<file path="src/rtl/voice_pkg.sv">
// Shared constants, types and helpers for the voice RAM path (recorder and playback).
package voice_pkg;

   localparam int unsigned CHUNKS          = 2830;
   localparam int unsigned CLKS_PER_SAMPLE = 300;
   localparam int unsigned SAMPLE_W        = 8;
   localparam int unsigned ADDR_W          = 12;
   localparam int unsigned WORD_W          = 4 * SAMPLE_W;

   localparam logic [SAMPLE_W-1:0] SAMPLE_MID = 8'h80;

   typedef enum logic [1:0] {PB_IDLE, PB_PRIME, PB_PLAY} pb_state_t;

   // Sample k of a packed word; k=0 sits in the low byte and plays first.
   function automatic logic [SAMPLE_W-1:0] word_byte(input logic [WORD_W-1:0] w,
                                                     input logic [1:0]        k);
      return w[SAMPLE_W*k +: SAMPLE_W];
   endfunction

endpackage

</file>
<file path="src/rtl/voice_playback_if.sv">
// Control, RAM read and audio signals of the playback block, bundled for connection.
interface voice_playback_if;
   import voice_pkg::*;

   logic                start;
   logic                stop;
   logic                ram_rd;
   logic [ADDR_W-1:0]   ram_addr;
   logic [WORD_W-1:0]   ram_data;
   logic                busy;
   logic                done;
   logic [SAMPLE_W-1:0] sample_out;
   logic                audio_en;
   logic                audio_out;

   modport slave (
      input  start, stop, ram_data,
      output ram_rd, ram_addr, busy, done, sample_out, audio_en, audio_out
   );

   modport master (
      output start, stop, ram_data,
      input  ram_rd, ram_addr, busy, done, sample_out, audio_en, audio_out
   );

endinterface

</file>
<file path="src/rtl/sigma_delta_dac.sv">
// First-order sigma-delta modulator: ones density of bit_out tracks sample/256.
module sigma_delta_dac
   import voice_pkg::*;
(
   input  logic                clk,
   input  logic                rst,
   input  logic                en,
   input  logic [SAMPLE_W-1:0] sample,
   output logic                bit_out
);

   logic [SAMPLE_W-1:0] acc;
   logic [SAMPLE_W:0]   sum;

   // Only the low bits persist; the carry out of the sum is the output bit itself.
   assign sum = {1'b0, acc} + {1'b0, sample};

   always_ff @(posedge clk or posedge rst) begin
      if (rst) begin
         acc     <= '0;
         bit_out <= 1'b0;
      end else if (en) begin
         acc     <= sum[SAMPLE_W-1:0];
         bit_out <= sum[SAMPLE_W];
      end else begin
         acc     <= '0;
         bit_out <= 1'b0;
      end
   end

endmodule

</file>
<file path="src/rtl/voice_playback.sv">
// Voice playback: streams packed PCM words from RAM, holds each byte one sample period
// and feeds it to the sigma-delta DAC.
module voice_playback #(
   parameter int unsigned CHUNKS          = voice_pkg::CHUNKS,
   parameter int unsigned CLKS_PER_SAMPLE = voice_pkg::CLKS_PER_SAMPLE
) (
   input  logic             clk,
   input  logic             rst,
   voice_playback_if.slave  pb
);

   localparam int unsigned WW    = voice_pkg::WORD_W;
   localparam int unsigned CNT_W = $clog2(CLKS_PER_SAMPLE);

   voice_pkg::pb_state_t state;
   logic [CNT_W-1:0]     smp_cnt;
   logic [1:0]           byte_idx;
   logic [WW-1:0]        cur_word;
   logic [WW-1:0]        nxt_word;
   logic                 rd_pend;
   logic                 have_nxt;
   logic                 terminal;
   logic                 more_words;

   assign terminal    = (smp_cnt == CNT_W'(CLKS_PER_SAMPLE - 1));
   assign more_words  = (32'(pb.ram_addr) + 32'd1) < CHUNKS;
   assign pb.audio_en = pb.busy;

   always_ff @(posedge clk or posedge rst) begin
      if (rst) begin
         state         <= voice_pkg::PB_IDLE;
         pb.ram_rd     <= 1'b0;
         pb.ram_addr   <= '0;
         pb.busy       <= 1'b0;
         pb.done       <= 1'b0;
         pb.sample_out <= voice_pkg::SAMPLE_MID;
         smp_cnt       <= '0;
         byte_idx      <= '0;
         cur_word      <= '0;
         nxt_word      <= '0;
         rd_pend       <= 1'b0;
         have_nxt      <= 1'b0;
      end else begin
         pb.ram_rd <= 1'b0;
         pb.done   <= 1'b0;
         rd_pend   <= pb.ram_rd;
         // Abort has priority over everything, including the natural end of playback.
         if (state != voice_pkg::PB_IDLE && pb.stop) begin
            state         <= voice_pkg::PB_IDLE;
            pb.busy       <= 1'b0;
            pb.sample_out <= voice_pkg::SAMPLE_MID;
            smp_cnt       <= '0;
            byte_idx      <= '0;
            rd_pend       <= 1'b0;
            have_nxt      <= 1'b0;
         end else begin
            unique case (state)
               voice_pkg::PB_IDLE: begin
                  if (pb.start && !pb.stop) begin
                     state       <= voice_pkg::PB_PRIME;
                     pb.ram_rd   <= 1'b1;
                     pb.ram_addr <= '0;
                     pb.busy     <= 1'b1;
                  end
               end
               voice_pkg::PB_PRIME: begin
                  if (rd_pend) begin
                     state         <= voice_pkg::PB_PLAY;
                     cur_word      <= pb.ram_data;
                     pb.sample_out <= voice_pkg::word_byte(pb.ram_data, 2'd0);
                     smp_cnt       <= '0;
                     byte_idx      <= '0;
                     have_nxt      <= 1'b0;
                  end
               end
               voice_pkg::PB_PLAY: begin
                  if (rd_pend) nxt_word <= pb.ram_data;
                  // Prefetch early in the last byte so the next word is ready with no gap.
                  if (byte_idx == 2'd3 && smp_cnt == '0 && more_words) begin
                     pb.ram_rd   <= 1'b1;
                     pb.ram_addr <= pb.ram_addr + 1'b1;
                     have_nxt    <= 1'b1;
                  end
                  if (terminal) begin
                     smp_cnt  <= '0;
                     byte_idx <= byte_idx + 2'd1;
                     if (byte_idx != 2'd3) begin
                        pb.sample_out <= voice_pkg::word_byte(cur_word, byte_idx + 2'd1);
                     end else if (have_nxt) begin
                        cur_word      <= nxt_word;
                        pb.sample_out <= voice_pkg::word_byte(nxt_word, 2'd0);
                        have_nxt      <= 1'b0;
                     end else begin
                        state         <= voice_pkg::PB_IDLE;
                        pb.busy       <= 1'b0;
                        pb.done       <= 1'b1;
                        pb.sample_out <= voice_pkg::SAMPLE_MID;
                     end
                  end else begin
                     smp_cnt <= smp_cnt + CNT_W'(1);
                  end
               end
               default: state <= voice_pkg::PB_IDLE;
            endcase
         end
      end
   end

   sigma_delta_dac u_dac (
      .clk     (clk),
      .rst     (rst),
      .en      (pb.busy),
      .sample  (pb.sample_out),
      .bit_out (pb.audio_out)
   );

endmodule
</file>
<file path="src/flat_wrapper.sv">
// flat-port wrapper written by rule: the top's interface ports become plain ports
module voice_playback_flat 
#(
   parameter int unsigned CHUNKS          = voice_pkg::CHUNKS,
   parameter int unsigned CLKS_PER_SAMPLE = voice_pkg::CLKS_PER_SAMPLE
)
  (clk, rst, pb_start, pb_stop, pb_ram_data, pb_ram_rd, pb_ram_addr, pb_busy, pb_done, pb_sample_out, pb_audio_en, pb_audio_out);
  voice_playback_if pb_i ();
  input  logic clk;
  input  logic rst;
  input wire logic [$bits(pb_i.start)-1:0] pb_start;
  input wire logic [$bits(pb_i.stop)-1:0] pb_stop;
  input wire logic [$bits(pb_i.ram_data)-1:0] pb_ram_data;
  output wire logic [$bits(pb_i.ram_rd)-1:0] pb_ram_rd;
  output wire logic [$bits(pb_i.ram_addr)-1:0] pb_ram_addr;
  output wire logic [$bits(pb_i.busy)-1:0] pb_busy;
  output wire logic [$bits(pb_i.done)-1:0] pb_done;
  output wire logic [$bits(pb_i.sample_out)-1:0] pb_sample_out;
  output wire logic [$bits(pb_i.audio_en)-1:0] pb_audio_en;
  output wire logic [$bits(pb_i.audio_out)-1:0] pb_audio_out;
  assign pb_i.start = pb_start;
  assign pb_i.stop = pb_stop;
  assign pb_i.ram_data = pb_ram_data;
  assign pb_ram_rd = pb_i.ram_rd;
  assign pb_ram_addr = pb_i.ram_addr;
  assign pb_busy = pb_i.busy;
  assign pb_done = pb_i.done;
  assign pb_sample_out = pb_i.sample_out;
  assign pb_audio_en = pb_i.audio_en;
  assign pb_audio_out = pb_i.audio_out;
  voice_playback #(.CHUNKS(CHUNKS), .CLKS_PER_SAMPLE(CLKS_PER_SAMPLE)) u_core (.clk(clk), .rst(rst), .pb(pb_i));
endmodule
</file>
<file path="config.mk">
export PLATFORM = ihp-sg13g2
export DESIGN_NAME = voice_playback_flat
export DESIGN_NICKNAME = d
export VERILOG_FILES = /design/src/rtl/voice_pkg.sv /design/src/rtl/voice_playback_if.sv /design/src/rtl/sigma_delta_dac.sv /design/src/rtl/voice_playback.sv /design/src/flat_wrapper.sv
export SDC_FILE = /design/constraint.sdc
export NUM_CORES = 1
export LEC_CHECK = 0
export ABC_CLOCK_PERIOD_IN_PS = 2700
export BUFFER_PORTS_ARGS = -buffer_cell sg13g2_buf_2
export CORE_MARGIN = 22
export CORE_UTILIZATION = 54
export DETAILED_ROUTE_END_ITERATION = 6
export PLACE_DENSITY = 0.88
export SLEW_MARGIN = 0
export SYNTH_ARGS = -nofsm -noshare
export SYNTH_HDL_FRONTEND = slang
export SYNTH_SLANG_ARGS = --single-unit
</file>
<file path="constraint.sdc">
create_clock -name clk -period 2.7 [get_ports clk]
set_input_delay 0.405 -clock clk [delete_from_list [all_inputs] [get_ports clk]]
set_output_delay 0.405 -clock clk [all_outputs]
set_load 0.01 [all_outputs]
</file>
==> results of run 1 <==
[cell families (layout without fill, tap and decap cells)]
group,count (synthesis),after routing,share of synthesized area (%)
xor gates and xnor gates,18,18,2.68
buffers and inverters,57,156,5.50
DFF,103,103,51.8
AOI/OAI and AO/OA,124,124,13.3
muxes,51,51,11.1
and+or+nand+nor,173,173,15.5
[flip-flops by register name (all words and copies together), names as in the netlist]
signal                flops
u_core.byte_idx           2
u_core.cur_word          24
u_core.have_nxt           1
u_core.nxt_word          32
u_core.pb.audio_en        1
u_core.pb.done            1
u_core.pb.ram_addr       12
u_core.pb.ram_rd          1
u_core.pb.sample_out      8
u_core.rd_pend            1
u_core.smp_cnt            9
u_core.state              2
u_core.u_dac.acc          8
u_core.u_dac.bit_out      1
[placed cells by master, fill, tap and decap left out, drive strengths merged, types with 8 or more instances in the layout]
cell      n
buf     128
dfrbpq  103
a21oi    67
and2     50
nor2     48
mux2     43
o21ai    38
nand2    29
inv      28
a22oi    10
nand3    10
xnor2    10
mux4      8
xor2      8
[per-stage QoR]
step                      hold WS (ns)  cell area (µm²)  cells  total power, W
after floorplan                  0.281             9730    526         0.00285
after detailed placement         0.281            10200    599         0.00299
after global routing             0.231            10700    625         0.00393
after CTS                        0.250            10700    625         0.00380
after global placement           0.275            10200    599         0.00295
final                            0.266            10700    625         0.00379
[cells in the mapped netlist, drive strengths merged]
cell type,number
dfrbpq,103
a21oi,67
and2,50
nor2,48
mux2,43
buf,38
o21ai,38
nand2,29
inv,19
a22oi,10
nand3,10
xnor2,10
mux4,8
xor2,8
a21o,7
nand2b,7
nor2b,6
nor3,6
and3,5
and4,4
nand4,3
a221oi,2
nor4,2
or2,2
or3,1
[cell type report]
| cell class | count | area (µm²) |
|---|---|---|
| Multi-Input combinational cell | 366 | 4150 |
| Fill cell | 859 | 7060 |
| Sequential cell | 103 | 5050 |
| Inverter | 19 | 103 |
| Timing Repair Buffer | 111 | 914 |
| Clock buffer | 17 | 392 |
| Clock inverter | 9 | 49.0 |
[power breakdown]
| part | switching (W) | total (W) | internal [W] |
|---|---|---|---|
| combinational | 0.000220 | 0.000462 | 0.000242 |
| clock | 0.000363 | 0.000821 | 0.000457 |
| sequential | 0.000127 | 0.00251 | 0.00238 |
[worst min-delay path by stage]
stage                                to              from  slack [ns]  cells past startpoint
floorplan                u_core.rd_pend  u_core.pb.ram_rd        0.28                      1
global placement         u_core.rd_pend  u_core.pb.ram_rd        0.28                      1
detailed placement       u_core.rd_pend  u_core.pb.ram_rd        0.28                      1
CTS                 u_core.nxt_word[16]   pb_ram_data[16]        0.25                      2
global route        u_core.nxt_word[16]   pb_ram_data[16]        0.23                      2
finish               u_core.nxt_word[2]    pb_ram_data[2]        0.27                      2
[per-layer routing]
| metal | vias up | wire length, µm | global-route usage [%] |
|---|---|---|---|
| Metal1 | 2092 | - | - |
| Metal2 | 1834 | 9210 | 20.0 |
| Metal3 | 118 | 6610 | 10.3 |
| Metal4 | 0 | 593 | 0.0868 |
| Metal5 | - | 0 | 0 |
[critical path: stages (launching register included)]
cell and delay, ns:
sg13g2_dfrbpq_1 0.22, sg13g2_nor4_2 0.20, sg13g2_nand4_1 0.24, sg13g2_nor2_2 0.12, sg13g2_nand3_1 0.12, sg13g2_a21oi_2 0.15, sg13g2_buf_1 0.16, sg13g2_buf_1 0.15
sg13g2_buf_1 0.22, sg13g2_nor2_1 0.08, sg13g2_a21oi_2 0.06
==> flow_summary.html, run 1 <==
<table>
<tr><th>Metric</th><th>Value</th></tr>
<tr><th colspan="2">Worst setup path</th></tr>
<tr><td>FF-to-FF setup slack</td><td>approximately 0.85 ns</td></tr>
<tr><td>Crit. End Element</td><td>flop</td></tr>
<tr><td>R2r endpoint</td><td>u_core.cur_word[19]</td></tr>
<tr><td>Required time reported for the critical path endpoint</td><td>2.92 ns</td></tr>
<tr><td>Critical Path Source</td><td>u_core.smp_cnt[4]</td></tr>
<tr><td>Depth of the worst register-to-register path</td><td>10</td></tr>
<tr><td>Arr. time, crit path</td><td>2.07 ns</td></tr>
<tr><td>Kind of start point of the critical path</td><td>flop</td></tr>
<tr><td>Reg-to-reg critical path startpoint</td><td>u_core.smp_cnt[4]</td></tr>
<tr><td>Max FO, Critical Path</td><td>8</td></tr>
<tr><td>Type of the worst setup path</td><td>flop to flop</td></tr>
<tr><td>Endpoint of the most critical setup path</td><td>u_core.cur_word[19]</td></tr>
<tr><th colspan="2">Floorplan</th></tr>
<tr><td>Placeable core area</td><td>about 18000 µm²</td></tr>
<tr><td>Horizontal die dimension</td><td>178 µm</td></tr>
<tr><td>I/O pins</td><td>61</td></tr>
<tr><td>Placement Rows</td><td>35</td></tr>
<tr><td>Taps Inserted</td><td>0</td></tr>
<tr><td>Die area</td><td>31800 µm²</td></tr>
<tr><td>Die Ht</td><td>178 µm</td></tr>
<tr><td>Initial core utilization</td><td>around 55%</td></tr>
<tr><th colspan="2">STA</th></tr>
<tr><td>Shortest clock period the worst path allows after layout</td><td>around 1.8 ns</td></tr>
<tr><td>Number of max-slew violations in the final report</td><td>0</td></tr>
<tr><td>Max-fanout violation count</td><td>1</td></tr>
<tr><td>Period Utilization, post-route</td><td>68.5%</td></tr>
<tr><td>Final hold viol count</td><td>0</td></tr>
<tr><td>Clock skew</td><td>approximately 0.0043 ns</td></tr>
<tr><td>Unrepaired setup endpoints after global routing</td><td>false</td></tr>
<tr><td>Endpoints failing setup</td><td>0</td></tr>
<tr><td>Worst setup slack after layout</td><td>roughly 0.85 ns</td></tr>
<tr><td>Setup TNS</td><td>0 ns</td></tr>
<tr><td>Headroom to the max-slew limit</td><td>between 80% and 90%</td></tr>
<tr><td>Fmax</td><td>541 MHz</td></tr>
<tr><td>Slew at the pin with the worst max-slew slack</td><td>around 0.38 ns</td></tr>
<tr><th colspan="2">Cells and area</th></tr>
<tr><td>Final nets</td><td>between 600 and 700</td></tr>
<tr><td>Number of antenna diodes</td><td>0</td></tr>
<tr><td>Synthesis-to-layout area growth</td><td>9.49%</td></tr>
<tr><td>Final design utilization</td><td>60.2%</td></tr>
<tr><td>Fraction of final layout cells with drive strength greater than 1</td><td>between 10% and 20%</td></tr>
<tr><th colspan="2">Drt</th></tr>
<tr><td>Overall via count from detail_route</td><td>4044</td></tr>
<tr><td>Detailed-route vias per instance</td><td>about 6.5</td></tr>
<tr><td>DR iter-0 viols</td><td>223</td></tr>
<tr><td>Antenna Nets Post-Route</td><td>0</td></tr>
<tr><td>Total detailed-routing wirelength</td><td>between 15000 and 20000 µm</td></tr>
<tr><td>Number of search-and-repair iterations in the first detailed-routing pass</td><td>5</td></tr>
<tr><td>DRC errors left</td><td>0</td></tr>
<tr><td>Mean routed wirelength per cell</td><td>about 26 µm</td></tr>
<tr><th colspan="2">GRT</th></tr>
<tr><td>Maximum number of pins on one net before global-route repair</td><td>17</td></tr>
<tr><td>Global-route usage over all layers</td><td>7.29%</td></tr>
<tr><td>Overflow left after global routing</td><td>0</td></tr>
<tr><td>Number of antenna violations at the first check in global routing</td><td>0</td></tr>
<tr><td>Vias in the first global route</td><td>4110</td></tr>
<tr><td>Global-route wire length before repair</td><td>26500 µm</td></tr>
<tr><th colspan="2">Synthesis</th></tr>
<tr><td>Mapped Area</td><td>between 9000 and 10000 µm²</td></tr>
<tr><td>Flops &amp; latches, synth</td><td>slightly above 100</td></tr>
<tr><td>Cell taking the most area after synthesis</td><td>sg13g2_dfrbpq_1</td></tr>
<tr><td>Share of the synthesized area in the top cell type</td><td>between 50% and 60%</td></tr>
<tr><td>Post-synth net total</td><td>between 500 and 600</td></tr>
<tr><td>Cell count after synthesis</td><td>between 500 and 600</td></tr>
<tr><td>Number of synthesis warnings</td><td>1</td></tr>
<tr><td>Syn Area/Cell</td><td>roughly 19 µm²</td></tr>
<tr><td>Portion of the post-synthesis area used by sequential elements</td><td>51.8%</td></tr>
<tr><td>Largest cells by area after synthesis</td><td>sg13g2_dfrbpq_1 52%, sg13g2_mux2_1 8.0%, sg13g2_and2_1 4.7%</td></tr>
<tr><td>Distinct cell type count of the synthesized netlist</td><td>33</td></tr>
<tr><th colspan="2">Placement</th></tr>
<tr><td>RePlAce Congestion</td><td>approximately 0.50</td></tr>
<tr><td>Input/output buffers</td><td>60</td></tr>
<tr><td>Final HPWL DP</td><td>13000 µm</td></tr>
<tr><td>Pre-CTS setup slack</td><td>~0.9 ns</td></tr>
<tr><th colspan="2">CTS</th></tr>
<tr><td>TritonCTS Sinks</td><td>about 100</td></tr>
<tr><td>Clock latency of the later-clocked register in the worst-skew pair</td><td>0.34 ns</td></tr>
<tr><td>Clock-pin slew on the worst setup and hold paths</td><td>0.04 ns</td></tr>
<tr><td>Clock tree from TritonCTS</td><td>done</td></tr>
<tr><td>Total setup buffers inserted after CTS</td><td>0</td></tr>
<tr><td>Cts-stage hold buffer count</td><td>0</td></tr>
<tr><td>Quantity of gates resized following cts</td><td>0</td></tr>
<tr><td>Clock root buffer master</td><td>sg13g2_buf_4</td></tr>
<tr><td>Num CTS Buffers</td><td>17</td></tr>
<tr><td>Clock Tree Buf Depth</td><td>2</td></tr>
<tr><td>H-tree lvl count</td><td>4</td></tr>
<tr><th colspan="2">Power</th></tr>
<tr><td>LEAKAGE</td><td>between 500 and 600 nW</td></tr>
<tr><td>Areal power density over the cells</td><td>356 nW/µm²</td></tr>
<tr><td>Max rail drop VDD</td><td>roughly 3 mV</td></tr>
<tr><th colspan="2">Run status</th></tr>
<tr><td>Failing checks</td><td>max-fanout violations</td></tr>
<tr><td>Run status</td><td>complete, but fails checks</td></tr>
<tr><th colspan="2">Min path</th></tr>
<tr><td>Path type of the worst min-delay path</td><td>input port to flop</td></tr>
<tr><th colspan="2">Run</th></tr>
<tr><td>Number of max-cap violations</td><td>0</td></tr>
</table>
(Power assumes the default switching activity.)
==> inputs of run 2 (changes only) <==
ABC_CLOCK_PERIOD_IN_PS = 1800   (was 2700)
clock period = 1.8 ns   (was 2.7 ns; I/O delays follow)
==> flow_summary.html, run 2 (synthesis gave the netlist of run 1 again) <==
<table>
<tr><th>Metric</th><th>Value</th></tr>
<tr><th colspan="2">Floorplan</th></tr>
<tr><td>Die area</td><td>31800 µm²</td></tr>
<tr><td>Die Ht</td><td>between 150 and 200 µm</td></tr>
<tr><td>Taps Inserted</td><td>0</td></tr>
<tr><td>Placeable core area</td><td>between 15000 and 20000 µm²</td></tr>
<tr><td>Placement Rows</td><td>35</td></tr>
<tr><td>I/O pins</td><td>61</td></tr>
<tr><td>Initial core utilization</td><td>a little over half</td></tr>
<tr><td>Horizontal die dimension</td><td>178 µm</td></tr>
<tr><th colspan="2">Cells and area</th></tr>
<tr><td>Most common cell after layout, fill and taps aside</td><td>sg13g2_dfrbpq_1</td></tr>
<tr><td>Flip-flop count of the largest register after layout</td><td>32</td></tr>
<tr><td>Final design utilization</td><td>approximately three fifths</td></tr>
<tr><td>Synthesis-to-layout area growth</td><td>9.99%</td></tr>
<tr><td>Biggest regs</td><td>u_core.nxt_word: 32 flops, u_core.cur_word: 24 flops, u_core.pb.ram_addr: 12 flops</td></tr>
<tr><td>Area taken by flip-flops and latches</td><td>5050 µm²</td></tr>
<tr><td>Register with the most flip-flops</td><td>u_core.nxt_word</td></tr>
<tr><td>Footprint of the multi-input gates</td><td>~4200 µm²</td></tr>
<tr><td>Fraction of final layout cells with drive strength greater than 1</td><td>between 15 and 20%</td></tr>
<tr><td>Most frequent cells in the layout</td><td>103 x sg13g2_dfrbpq_1, 61 x sg13g2_buf_2, 50 x sg13g2_and2_1</td></tr>
<tr><td>Final nets</td><td>655</td></tr>
<tr><td>Number of antenna diodes</td><td>0</td></tr>
<tr><td>Layout filler cell count</td><td>around 880</td></tr>
<tr><td>Design area</td><td>~11000 µm²</td></tr>
<tr><td>Final non-filler cell total</td><td>~630</td></tr>
<tr><th colspan="2">Worst setup path</th></tr>
<tr><td>Max FO, Critical Path</td><td>8</td></tr>
<tr><td>Type of the worst setup path</td><td>flop to flop</td></tr>
<tr><td>Cell at the slowest stage of the critical path</td><td>sg13g2_nand4_1</td></tr>
<tr><td>Kind of start point of the critical path</td><td>flop</td></tr>
<tr><td>Required time reported for the critical path endpoint</td><td>roughly 2.0 ns</td></tr>
<tr><td>Library cell appearing most often on the critical path</td><td>sg13g2_a21oi_2</td></tr>
<tr><td>Arr. time, crit path</td><td>between 1.5 and 2 ns</td></tr>
<tr><td>Crit. End Element</td><td>flop</td></tr>
<tr><td>Cells traversed along the worst timing path</td><td>nor4_2, nand4_1, nor2_2, nand3_1, a21oi_2, buf_8, buf_1, nor2_1, a21oi_2</td></tr>
<tr><td>Buffers and inverters on the worst path</td><td>2</td></tr>
<tr><td>Cell class contributing the biggest share of worst-path delay</td><td>simple AND/OR/NAND/NOR gates</td></tr>
<tr><td>Critical path's largest stage delay</td><td>around 0.25 ns</td></tr>
<tr><th colspan="2">CTS</th></tr>
<tr><td>Clock Tree Buf Depth</td><td>2</td></tr>
<tr><td>Clock tree from TritonCTS</td><td>done</td></tr>
<tr><td>Num CTS Buffers</td><td>17</td></tr>
<tr><td>Clock-pin slew on the worst setup and hold paths</td><td>0.04 ns</td></tr>
<tr><td>Total setup buffers inserted after CTS</td><td>0</td></tr>
<tr><td>Cts-stage hold buffer count</td><td>0</td></tr>
<tr><td>TritonCTS Sinks</td><td>between 100 and 150</td></tr>
<tr><td>Clock root buffer master</td><td>sg13g2_buf_4</td></tr>
<tr><td>Quantity of gates resized following cts</td><td>0</td></tr>
<tr><td>H-tree lvl count</td><td>4</td></tr>
<tr><td>Clock latency of the later-clocked register in the worst-skew pair</td><td>around 0.34 ns</td></tr>
<tr><th colspan="2">Drt</th></tr>
<tr><td>Overall via count from detail_route</td><td>approximately 4100</td></tr>
<tr><td>Number of search-and-repair iterations in the first detailed-routing pass</td><td>5</td></tr>
<tr><td>DR iter-0 viols</td><td>~200</td></tr>
<tr><td>Mean routed wirelength per cell</td><td>approximately 27 µm</td></tr>
<tr><td>Uppermost layer routed</td><td>Metal4</td></tr>
<tr><td>Total detailed-routing wirelength</td><td>17100 µm</td></tr>
<tr><td>DRC errors left</td><td>0</td></tr>
<tr><td>Total Metal3 wirelength after detailed routing</td><td>approximately 6700 µm</td></tr>
<tr><td>Detailed-route vias per instance</td><td>around 6.5</td></tr>
<tr><td>Antenna Nets Post-Route</td><td>0</td></tr>
<tr><td>Routed wire length on Metal4</td><td>between 500 and 600 µm</td></tr>
<tr><td>Detailed-routing wirelength on Metal2</td><td>9790 µm</td></tr>
<tr><th colspan="2">Placement</th></tr>
<tr><td>Post-detailed-placement cell area</td><td>10300 µm²</td></tr>
<tr><td>Final HPWL DP</td><td>approximately 13000 µm</td></tr>
<tr><td>RePlAce Congestion</td><td>approximately 0.49</td></tr>
<tr><td>Placed Cells</td><td>600</td></tr>
<tr><td>Input/output buffers</td><td>60</td></tr>
<tr><th colspan="2">STA</th></tr>
<tr><td>Shortest clock period the worst path allows after layout</td><td>1.64 ns</td></tr>
<tr><td>Unrepaired setup endpoints after global routing</td><td>false</td></tr>
<tr><td>Max-fanout violation count</td><td>1</td></tr>
<tr><td>Slew at the pin with the worst max-slew slack</td><td>about 0.37 ns</td></tr>
<tr><td>Clock skew</td><td>around 0.0042 ns</td></tr>
<tr><td>Endpoints failing setup</td><td>0</td></tr>
<tr><td>Final hold viol count</td><td>0</td></tr>
<tr><td>Headroom to the max-slew limit</td><td>85.2%</td></tr>
<tr><td>Period Utilization, post-route</td><td>about nine tenths</td></tr>
<tr><td>Fmax</td><td>~610 MHz</td></tr>
<tr><td>Setup TNS</td><td>0 ns</td></tr>
<tr><td>Number of max-slew violations in the final report</td><td>0</td></tr>
<tr><th colspan="2">GRT</th></tr>
<tr><td>Global-route wire length before repair</td><td>~27000 µm</td></tr>
<tr><td>Maximum number of pins on one net before global-route repair</td><td>17</td></tr>
<tr><td>Overflow left after global routing</td><td>0</td></tr>
<tr><td>Number of antenna violations at the first check in global routing</td><td>0</td></tr>
<tr><td>Global-route usage over all layers</td><td>about 7.4%</td></tr>
<tr><td>Vias in the first global route</td><td>just over 4000</td></tr>
<tr><th colspan="2">Power</th></tr>
<tr><td>Max rail drop VDD</td><td>a little under 5 mV</td></tr>
<tr><td>Final total power</td><td>0.00570 W</td></tr>
<tr><td>Areal power density over the cells</td><td>533 nW/µm²</td></tr>
<tr><td>LEAKAGE</td><td>roughly 510 nW</td></tr>
<tr><th colspan="2">Run status</th></tr>
<tr><td>Failing checks</td><td>max-fanout violations</td></tr>
<tr><td>Run status</td><td>complete, but fails checks</td></tr>
<tr><th colspan="2">Run</th></tr>
<tr><td>Number of max-cap violations</td><td>0</td></tr>
<tr><th colspan="2">Min path</th></tr>
<tr><td>Path type of the worst min-delay path</td><td>input port to flop</td></tr>
</table>
==> run 2: worst paths after layout <==
kind / start / to / slack, ns / depth (start not counted)
max: u_core.smp_cnt[2] / u_core.cur_word[8] / 0.16 / 9
min: pb_ram_data[13] / u_core.nxt_word[13] / 0.13 / 2
max reg2reg: u_core.smp_cnt[2] / u_core.cur_word[8] / 0.16 / 9
min reg2reg: u_core.pb.ram_rd / u_core.rd_pend / 0.29 / 1
max in group asynchronous: rst / u_core.smp_cnt[6] / 1.08 / 4
min in group asynchronous: rst / u_core.nxt_word[29] / 0.31 / 3
==> run 2: power by group <==
part	internal, W	switching [W]
Clock	0.000686	0.000557
Sequential	0.00357	0.000199
Combinational	0.000365	0.000329
Total	0.00462	0.00108
==> run 2: cell type report <==
type	count	area share [%]
flip-flops and latches	103	47.1
multi-input cells	366	38.8
repair buffers	112	8.98
clock buffers	17	3.66
inverters	19	0.983
clock inverters	9	0.458
==> run 2: through the flow <==
stage,hold slack [ns],worst slack (ns)
final,0.131,0.158
after global routing,0.0996,0.0303
after detailed placement,0.279,0.220
after floorplan,0.281,0.421
after CTS,0.114,0.194
after global placement,0.274,0.285
==> run 2: routing by layer <==
| metal | track usage (%) | up-vias |
|---|---|---|
| Metal1 | - | 2096 |
| Metal2 | 20.6 | 1876 |
| Metal3 | 10.4 | 87 |
| Metal4 | 0 | 0 |
| Metal5 | 0 | - |
==> inputs of run 3 (changes only) <==
PLACE_DENSITY = not set   (was 0.88)
PLACE_DENSITY_LB_ADDON = 0.12   (was not set)
==> flow_summary.html, run 3 (synthesis gave the netlist of run 1 again) <==
<table>
<tr><th>Metric</th><th>Value</th></tr>
<tr><th colspan="2">Power</th></tr>
<tr><td>Final total power</td><td>0.00567 W</td></tr>
<tr><td>Max rail drop VDD</td><td>about 5.5 mV</td></tr>
<tr><td>LEAKAGE</td><td>between 400 and 500 nW</td></tr>
<tr><td>Areal power density over the cells</td><td>roughly 530 nW/µm²</td></tr>
<tr><th colspan="2">STA</th></tr>
<tr><td>Setup TNS</td><td>0 ns</td></tr>
<tr><td>Max-fanout violation count</td><td>1</td></tr>
<tr><td>Period Utilization, post-route</td><td>roughly nine tenths</td></tr>
<tr><td>Fmax</td><td>631 MHz</td></tr>
<tr><td>Shortest clock period the worst path allows after layout</td><td>1.58 ns</td></tr>
<tr><td>Number of max-slew violations in the final report</td><td>0</td></tr>
<tr><td>Endpoints failing setup</td><td>0</td></tr>
<tr><td>Minimum hold slack</td><td>0.140 ns</td></tr>
<tr><td>Final hold viol count</td><td>0</td></tr>
<tr><td>Headroom to the max-slew limit</td><td>between 80% and 90%</td></tr>
<tr><td>Unrepaired setup endpoints after global routing</td><td>false</td></tr>
<tr><td>Clock skew</td><td>~0.0043 ns</td></tr>
<tr><td>Slew at the pin with the worst max-slew slack</td><td>about 0.37 ns</td></tr>
<tr><th colspan="2">Floorplan</th></tr>
<tr><td>Placeable core area</td><td>roughly 18000 µm²</td></tr>
<tr><td>Die Ht</td><td>around 180 µm</td></tr>
<tr><td>Horizontal die dimension</td><td>178 µm</td></tr>
<tr><td>Initial core utilization</td><td>between 50% and 60%</td></tr>
<tr><td>Placement Rows</td><td>35</td></tr>
<tr><td>Taps Inserted</td><td>0</td></tr>
<tr><td>Die area</td><td>between 30000 and 40000 µm²</td></tr>
<tr><td>I/O pins</td><td>a little over 60</td></tr>
<tr><th colspan="2">CTS</th></tr>
<tr><td>Clock latency of the later-clocked register in the worst-skew pair</td><td>around 0.33 ns</td></tr>
<tr><td>TritonCTS Sinks</td><td>103</td></tr>
<tr><td>H-tree lvl count</td><td>4</td></tr>
<tr><td>Total setup buffers inserted after CTS</td><td>0</td></tr>
<tr><td>Clock root buffer master</td><td>sg13g2_buf_4</td></tr>
<tr><td>Clock tree from TritonCTS</td><td>done</td></tr>
<tr><td>Num CTS Buffers</td><td>17</td></tr>
<tr><td>Cts-stage hold buffer count</td><td>0</td></tr>
<tr><td>Quantity of gates resized following cts</td><td>0</td></tr>
<tr><td>Clock-pin slew on the worst setup and hold paths</td><td>about 0.04 ns</td></tr>
<tr><td>Clock Tree Buf Depth</td><td>2</td></tr>
<tr><th colspan="2">Run status</th></tr>
<tr><td>Run status</td><td>complete, but fails checks</td></tr>
<tr><td>Failing checks</td><td>max-fanout violations</td></tr>
<tr><th colspan="2">Worst setup path</th></tr>
<tr><td>Kind of start point of the critical path</td><td>flop</td></tr>
<tr><td>Cell class contributing the biggest share of worst-path delay</td><td>simple AND/OR/NAND/NOR gates</td></tr>
<tr><td>Cell at the slowest stage of the critical path</td><td>sg13g2_dfrbpq_1</td></tr>
<tr><td>Library cell appearing most often on the critical path</td><td>sg13g2_a21oi_2</td></tr>
<tr><td>Arr. time, crit path</td><td>approximately 1.8 ns</td></tr>
<tr><td>Required time reported for the critical path endpoint</td><td>a little over 2 ns</td></tr>
<tr><td>Buffers and inverters on the worst path</td><td>2</td></tr>
<tr><td>Cells traversed along the worst timing path</td><td>nor4_2, nand4_1, nor2_2, nand3_1, a21oi_2, buf_4, buf_1, nor2_1, a21oi_2</td></tr>
<tr><td>Critical path's largest stage delay</td><td>~0.22 ns</td></tr>
<tr><td>Type of the worst setup path</td><td>flop to flop</td></tr>
<tr><td>Max FO, Critical Path</td><td>8</td></tr>
<tr><td>Crit. End Element</td><td>flop</td></tr>
<tr><th colspan="2">Cells and area</th></tr>
<tr><td>Biggest regs</td><td>u_core.nxt_word: 32 flops, u_core.cur_word: 24 flops, u_core.pb.ram_addr: 12 flops</td></tr>
<tr><td>Fraction of final layout cells with drive strength greater than 1</td><td>between 15 and 20%</td></tr>
<tr><td>Synthesis-to-layout area growth</td><td>10.0%</td></tr>
<tr><td>Register with the most flip-flops</td><td>u_core.nxt_word</td></tr>
<tr><td>Flip-flop count of the largest register after layout</td><td>32</td></tr>
<tr><td>Final nets</td><td>659</td></tr>
<tr><td>Number of antenna diodes</td><td>0</td></tr>
<tr><td>Most common cell after layout, fill and taps aside</td><td>sg13g2_dfrbpq_1</td></tr>
<tr><td>Final non-filler cell total</td><td>630</td></tr>
<tr><td>Most frequent cells in the layout</td><td>103 x sg13g2_dfrbpq_1, 65 x sg13g2_buf_2, 50 x sg13g2_and2_1, 50 x sg13g2_buf_1</td></tr>
<tr><th colspan="2">Placement</th></tr>
<tr><td>Input/output buffers</td><td>60</td></tr>
<tr><td>Final HPWL DP</td><td>12900 µm</td></tr>
<tr><td>Placed Cells</td><td>~600</td></tr>
<tr><td>RePlAce Congestion</td><td>between 0.4 and 0.5</td></tr>
<tr><th colspan="2">Min path</th></tr>
<tr><td>Path type of the worst min-delay path</td><td>input port to flop</td></tr>
<tr><th colspan="2">Drt</th></tr>
<tr><td>Number of search-and-repair iterations in the first detailed-routing pass</td><td>7</td></tr>
<tr><td>Mean routed wirelength per cell</td><td>between 20 and 30 µm</td></tr>
<tr><td>Total detailed-routing wirelength</td><td>approximately 16000 µm</td></tr>
<tr><td>DR iter-0 viols</td><td>190</td></tr>
<tr><td>Detailed-route vias per instance</td><td>between 6 and 7</td></tr>
<tr><td>Antenna Nets Post-Route</td><td>0</td></tr>
<tr><td>DRC errors left</td><td>0</td></tr>
<tr><td>Overall via count from detail_route</td><td>between 3000 and 4000</td></tr>
<tr><th colspan="2">GRT</th></tr>
<tr><td>Overflow left after global routing</td><td>0</td></tr>
<tr><td>Global-route wire length before repair</td><td>26500 µm</td></tr>
<tr><td>Vias in the first global route</td><td>slightly above 4000</td></tr>
<tr><td>Maximum number of pins on one net before global-route repair</td><td>17</td></tr>
<tr><td>Global-route usage over all layers</td><td>between 7 and 8%</td></tr>
<tr><td>Number of antenna violations at the first check in global routing</td><td>0</td></tr>
<tr><th colspan="2">Run</th></tr>
<tr><td>Number of max-cap violations</td><td>0</td></tr>
</table>
==> run 3: changes by cell type in the layout (fill, tap and decap cells not counted), sizes merged <==
cell,delta
buf,+4
==> run 3: through the flow <==
stage               area [µm²]  utilization [%]  worst slack [ns]
finish                   10700             60.5             0.215
global placement         10300             58.0             0.295
detailed placement       10300             58.0             0.249
global route             10700             60.5            0.0585
floorplan                 9740                -             0.421
CTS                      10700             60.5             0.226
==> run 3: worst paths after layout <==
kind | start | endpoint | slack [ns] | depth (start not counted)
worst min-delay path | pb_ram_data[20] | u_core.nxt_word[20] | 0.14 | 2
min in group asynchronous | rst | u_core.state[0] | 0.20 | 2
max in group asynchronous | rst | u_core.pb.sample_out[0] | 1.09 | 4
worst max-delay path | u_core.smp_cnt[2] | u_core.cur_word[18] | 0.22 | 9
worst min register to register | u_core.pb.ram_rd | u_core.rd_pend | 0.28 | 1
worst max register to register | u_core.smp_cnt[2] | u_core.cur_word[18] | 0.22 | 9
==> run 3: power by group <==
part	internal [W]	switching [W]
clock network	0.000686	0.000550
logic	0.000366	0.000314
registers	0.00357	0.000187
total	0.00462	0.00105
==> run 3: area by class of cell <==
| cell class | count | area, µm² |
|---|---|---|
| fillers | 938 | 7010 |
| flip-flops and latches | 103 | 5050 |
| multi-input cells | 366 | 4150 |
| repair buffers | 116 | 967 |
| clock buffers | 17 | 392 |
| inverters | 19 | 105 |
| clock inverters | 9 | 49.0 |
==> run 3: per-layer routing <==
layer / GRT usage, % / part of all wire [%] / wire [µm]
Metal2: 17.8 / 52 / 8560
Metal4: 0.101 / 2.0 / 324
Metal3: 11.7 / 46 / 7460
Metal5: 0 / 0 / 0
